===== config.mk =====
export PLATFORM = asap7
export DESIGN_NAME = clk_div_monitor
export DESIGN_NICKNAME = d
export VERILOG_FILES = /design/src/rtl/clk_div_monitor.sv
export SDC_FILE = /design/constraint.sdc
export NUM_CORES = 1
export LEC_CHECK = 0
export ABC_AREA = 1
export BUFFER_PORTS_ARGS = -buffer_cell BUFx2_ASAP7_75t_R
export CAP_MARGIN = 20
export CORE_MARGIN = 1
export CORE_UTILIZATION = 59
export CORNER = BC
export DETAILED_ROUTE_END_ITERATION = 8
export PLACE_DENSITY = 0.81
export SYNTH_ARGS = -nofsm -noshare
export SYNTH_HDL_FRONTEND = slang
export SYNTH_SLANG_ARGS = --single-unit

===== constraint.sdc =====
# times in ps, capacitances in fF
create_clock -name clk -period 260 [get_ports clk]
set_input_delay 13 -clock clk [delete_from_list [all_inputs] [get_ports clk]]
set_output_delay 13 -clock clk [all_outputs]
set_load 10 [all_outputs]

===== src/rtl/clk_div_monitor.sv =====
// Divided-clock health monitor: measures the period of a slow async clock
// in clk cycles and reports lock, mismatch and loss-of-edge events.
module clk_div_monitor #(
    parameter int CNT_W      = 16,
    parameter int EXP_PERIOD = 8,
    parameter int TOL        = 0,
    parameter int LOCK_CNT   = 4,
    parameter int TIMEOUT    = 64
) (
    input  logic             clk,
    input  logic             rst,
    input  logic             en,
    input  logic             sig_in,
    output logic [CNT_W-1:0] period,
    output logic             period_vld,
    output logic             locked,
    output logic             err,
    output logic             timeout
);

    localparam int MW = $clog2(LOCK_CNT + 1);
    localparam int LO = (EXP_PERIOD > TOL) ? EXP_PERIOD - TOL : 0;
    localparam int HI = EXP_PERIOD + TOL;

    localparam logic [CNT_W-1:0] LO_C  = CNT_W'(LO);
    localparam logic [CNT_W-1:0] HI_C  = CNT_W'(HI);
    localparam logic [CNT_W-1:0] TMO_C = CNT_W'(TIMEOUT);
    localparam logic [CNT_W-1:0] MAX_C = '1;
    localparam logic [MW-1:0]    LCK_C = MW'(LOCK_CNT);

    typedef enum logic [1:0] {
        IDLE,
        ARM,
        ACQ,
        LOCKED
    } state_t;

    state_t           state;
    logic             s1, s2, s3;
    logic [CNT_W-1:0] cnt;
    logic [MW-1:0]    match;
    logic [MW-1:0]    match_nx;
    logic             rise;
    logic             is_match;
    logic             tmo;

    assign rise     = s2 & ~s3;
    assign is_match = (cnt >= LO_C) && (cnt <= HI_C);
    assign tmo      = ~rise && (cnt == TMO_C);
    assign match_nx = match + 1'b1;

    always_ff @(posedge clk) begin
        if (!rst) begin
            state      <= IDLE;
            s1         <= 1'b0;
            s2         <= 1'b0;
            s3         <= 1'b0;
            cnt        <= '0;
            match      <= '0;
            period     <= '0;
            period_vld <= 1'b0;
            locked     <= 1'b0;
            err        <= 1'b0;
            timeout    <= 1'b0;
        end else begin
            s1         <= sig_in;
            s2         <= s1;
            s3         <= s2;
            period_vld <= 1'b0;
            err        <= 1'b0;
            timeout    <= 1'b0;
            if (!en || state == IDLE) begin
                cnt    <= '0;
                match  <= '0;
                locked <= 1'b0;
                state  <= en ? ARM : IDLE;
            end else begin
                if (rise)
                    cnt <= CNT_W'(1);
                else if (cnt != MAX_C)
                    cnt <= cnt + 1'b1;
                // rise has priority over timeout when both land together
                case (state)
                    ARM: begin
                        if (rise)
                            state <= ACQ;
                        else if (tmo)
                            timeout <= 1'b1;
                    end
                    ACQ: begin
                        if (rise) begin
                            period     <= cnt;
                            period_vld <= 1'b1;
                            if (is_match) begin
                                match <= match_nx;
                                if (match_nx == LCK_C) begin
                                    state  <= LOCKED;
                                    locked <= 1'b1;
                                end
                            end else begin
                                match <= '0;
                            end
                        end else if (tmo) begin
                            timeout <= 1'b1;
                            match   <= '0;
                            state   <= ARM;
                        end
                    end
                    LOCKED: begin
                        if (rise) begin
                            period     <= cnt;
                            period_vld <= 1'b1;
                            if (!is_match) begin
                                err    <= 1'b1;
                                locked <= 1'b0;
                                match  <= '0;
                                state  <= ACQ;
                            end
                        end else if (tmo) begin
                            timeout <= 1'b1;
                            locked  <= 1'b0;
                            match   <= '0;
                            state   <= ARM;
                        end
                    end
                    default: state <= IDLE;
                endcase
            end
        end
    end

endmodule


# Yosys cells after proc, flatten, opt, wreduce, memory -nomap -nowiden
# Index checks and enable logic that the tools add are counted.
# word_totals
ff_bits	44
# op_classes
addsub	2
magnitude_cmp	2
eq_ne	15
n_mux	28
bitwise	8
n_reduce_logical	18
# op_table
cell	count
$add A16 B1 Y16 const B	1
$eq A16 B7 Y1 const B	1
$ge A16 B4 Y1 const B	1
$le A16 B4 Y1 const B	1
$mux W2	8
$ne A16 B16 Y1 const B	1
$mux W3	5
$mux W1	12
$ne A4 B4 Y1 const B	3
$ne A3 B3 Y1 const B	3
$reduce_or A3 Y1	3
$reduce_or A4 Y1	2
$not A1 Y1	7
$ne A2 B2 Y1 const B	3
$pmux W2 S3	1
$pmux W3 S2	1
$reduce_and A6 Y1	1
$eq A2 B2 Y1 const B	2
$reduce_and A4 Y1	1
$reduce_bool A2 Y1	2
$reduce_or A2 Y1	2
$add A3 B1 Y3 const B	1
$eq A3 B3 Y1 const B	1
$reduce_and A3 Y1	1
other kinds (8)	9

# Logic depth before layout (Yosys ltp)
# logic_depth
depth_word	8
depth_mapped	10
ltp_nobuf	9

# Worst setup path before layout
# Ideal clock, no wire load.
# synth_timing
path_kind	register to register
from	register cnt[0]
to	register cnt[1]
setup_time_ps	14.4
t_arrival_ps	173.5
t_required_ps	245.6
path_slack_ps	72.1
stages_incl_launch_ff	8
path_buffers	1
period_less_slack_ps	187.9
path_cell_list	DFFHQNx1 > NOR2x2 > AND4x2 > NAND3x2 > NOR2x2 > NAND2x2 > BUFx12f > AOI21x1
# synth_between
elab_chain_len	1
# synth_lines
item	line	rtl
start, declared	40	logic [CNT_W-1:0] cnt;
start signal, assigned	81	cnt <= cnt + 1'b1;
$add A16 B1 Y16 or $ne A16 B16 Y1 (tied branches)	81, 80	
# Several ways; a longest one is shown, not always the timed one.
# A chain may end at the register's enable or synchronous reset.

# Worst setup path after layout
# layout_timing
from	register state[1]
to	register period[6]
# layout_between
elab_chain_len	4
# layout_lines
item	line	rtl
start, declared	38	state_t state;
start signal, assigned	76	state <= en ? ARM : IDLE;
branches (longest 3 deep; another with $eq A2 B2 Y1)	-	
$reduce_and A3 Y1 (no line) (*)	-	
end signal, assigned	92	period <= cnt;
end signal, assigned	111	period <= cnt;
end, declared	14	output logic [CNT_W-1:0] period,
# Mark *: on every way between the ends.

==> qor.txt <==
# nets final = 305
TritonCTS Buffers = 5
ANT cells = 0
dpl hpwl = 410 um
max-slew violations = 0
Gate Count Post-Synth = 276
Tot Pwr = 0.412 mW
via count = 2148
fin cells = 356
DR pass1 iterations = 4
worst hold stages = 5
worst r2r path cells = 6
hold_sp = en
root buffer cell = BUFx2
register area share after synthesis = 0.373
vias per cell = 6.03
die area = 92.9 um2
TritonCTS clock tree = built
critical path endpoint category = flop
clock sink count = 44
post-place setup slack = 55.7 ps
vias in the first global route = 2072
placed cells = 345
leakage = 22.8 nW
postcts setup bufs = 0
RSZ-0062 raised after global routing = no
Worst Hold Path EP = state[0]$_SDFFE_PN0P_
average size of a mapped cell = 0.125 um2
synthesized flop and latch total = 44
Iteration-0 DRC Markers = 30
final-report hold violation count = 0
HP Class = input pin to flop
Synth cell types = 30
asr flop ratio synth = 0
Remaining DRCs = 0
Max Fclk = 4860 MHz
Tot GR Track Use = 0.0783
Worst VDD drop = 2.40 mV
setup slack, reg-to-reg = 54 ps
maximum clock path buffer count = 2
Top Ports = 24
port bufs = 23
WP data required = 293 ps
Most used DFF post-synth = DFFHQNx1
die width = 9.64 um
worst setup margin = 54.2 ps
# H-tree levels = 2
Mapped Area = 34.4 um2
Final setup viols = 0
final hold slack = 5.16 ps
row cnt = 27
gr ovfl total = 0
Syn-to-layout area delta = 8.98%
clock slew at reported path FFs = 29 ps
Initial Util = 0.624
relative slew slack = 0.782
pwr dens = 11000 nW/um2
Synthesized Nets = 280
slew of the pin with the lowest slew margin = 69.7 ps
crit start category = flop
Crit Path Class = flop to flop
part of the cycle the worst path needs = 0.791
r2r startpoint = state[1]$_SDFFE_PN0P_
Final Skew = 3.51 ps
final WL = 533 um
final critical-path required period = 206 ps
worst-path fanout max = 17
synth warn = 1
Worst R2R End = period[6]$_SDFFE_PN0P_
Detail Route Antenna Nets = 0
Worst Setup SP = state[1]$_SDFFE_PN0P_
share of layout cells above drive strength 1 = 0.278
GP Congestion = 0.559
largest net degree at the start of global routing = 18
Max Cap Violations = 0
TNS Setup = 0 ps
first-pass GRT wire length = 912 um
routed len/inst = 1.50 um
critical path data arrival time = 238 ps
Die Span Y = 9.64 um
CORE AREA = 55.1 um2
status = complete, no violations
worst skew pair latency = 41 ps
==> synthesized netlist by cell type (7+ instances only) <==
master | instances | share of area
AND2x2 | 7 | 0.018
AND3x1 | 7 | 0.018
AO21x1 | 16 | 0.041
AOI21x1 | 32 | 0.11
DFFHQNx1 | 44 | 0.37
INVx1 | 49 | 0.062
NAND2x1 | 26 | 0.066
NOR2x1 | 27 | 0.069
OA21x2 | 17 | 0.050
OAI21x1 | 9 | 0.031
XOR2x2 | 9 | 0.042
==> metrics by stage <==
step	utilization	cell area [um2]
2_1_floorplan	-	34.4
3_3_place_gp	0.665	36.7
3_5_place_dp	0.665	36.7
4_1_cts	0.680	37.5
5_1_grt	0.680	37.5
6_report	0.680	37.5
==> critical path, stage by stage (launching register included) <==
cell	delay [ps]
DFFHQNx1	57
AO21x1	30
NOR2x1	18
AND2x4	29
INVx3	22
OA21x2	22
OA21x2	15
==> cell type report <==
cell class                 count  area [um2]
fill                         298        17.6
multi-input combinational    171        18.1
sequential                    44        12.8
tap                           54        1.57
timing repair buffer          27        1.98
clock buffer                   8       0.627
inverter                      52        2.36
==> cells by family after synthesis <==
| family | count (synthesis) | synth area share |
|---|---|---|
| flops | 44 | 0.373 |
| buf+inv | 61 | 0.100 |
| compound gates | 74 | 0.230 |
| xor+xnor | 11 | 0.0513 |
| simple gates | 86 | 0.245 |
==> flip-flops by register name, indices dropped and copies added, names as in the netlist <==
name and flops:
cnt 16, err 1, locked 1, match 3, period 16, period_vld 1, s1 1, s2 1
s3 1, state 2, timeout 1
==> worst max path at each step <==
stage | end | slack, ps | depth (start not counted)
after global placement | period[9]$_SDFFE_PN0P_ | 57 | 6
after detailed placement | period[9]$_SDFFE_PN0P_ | 56 | 6
final | period[6]$_SDFFE_PN0P_ | 54 | 6
after global routing | period[2]$_SDFFE_PN0P_ | 45 | 6
after CTS | period[9]$_SDFFE_PN0P_ | 56 | 6
after floorplan | cnt[1]$_SDFFE_PP0P_ | 72 | 7
==> power breakdown <==
part,internal (mW),switching (mW),total (mW)
Combinational,0.0105,0.0165,0.0270
Clock,0.0451,0.0824,0.128
Sequential,0.255,0.00231,0.258
==> repair_timing <==
item / CTS / global route
resized for setup: 0 / 0
endpoints found under the hold margin: 4 / 0
hold buffers: 3 / 0
setup endpoints to repair: 0 / 0
==> metal layers <==
metal / up-vias / wire, um / track usage
M7: - / 0 / 0
M4: 21 / 38 / 0.0236
M5: 2 / 15 / 0.0274
M2: 1137 / 215 / 0.168
M1: 912 / - / -
M3: 76 / 263 / 0.161
M6: 0 / 0 / 0
==> cell usage in the layout, fill, tap and decap left out, drive strengths merged <==
master  instances
NAND3           4
AND3            7
NAND2          27
XNOR2           2
INV            52
OA21           17
XOR2            9
OR4             3
NOR2           30
OR3             1
BUF            35
AOI21          32
DFFHQN         44
OR2             3
OAI21           9
AND4            2
AND2            9
AO21           16
(Power assumes the default switching activity.)
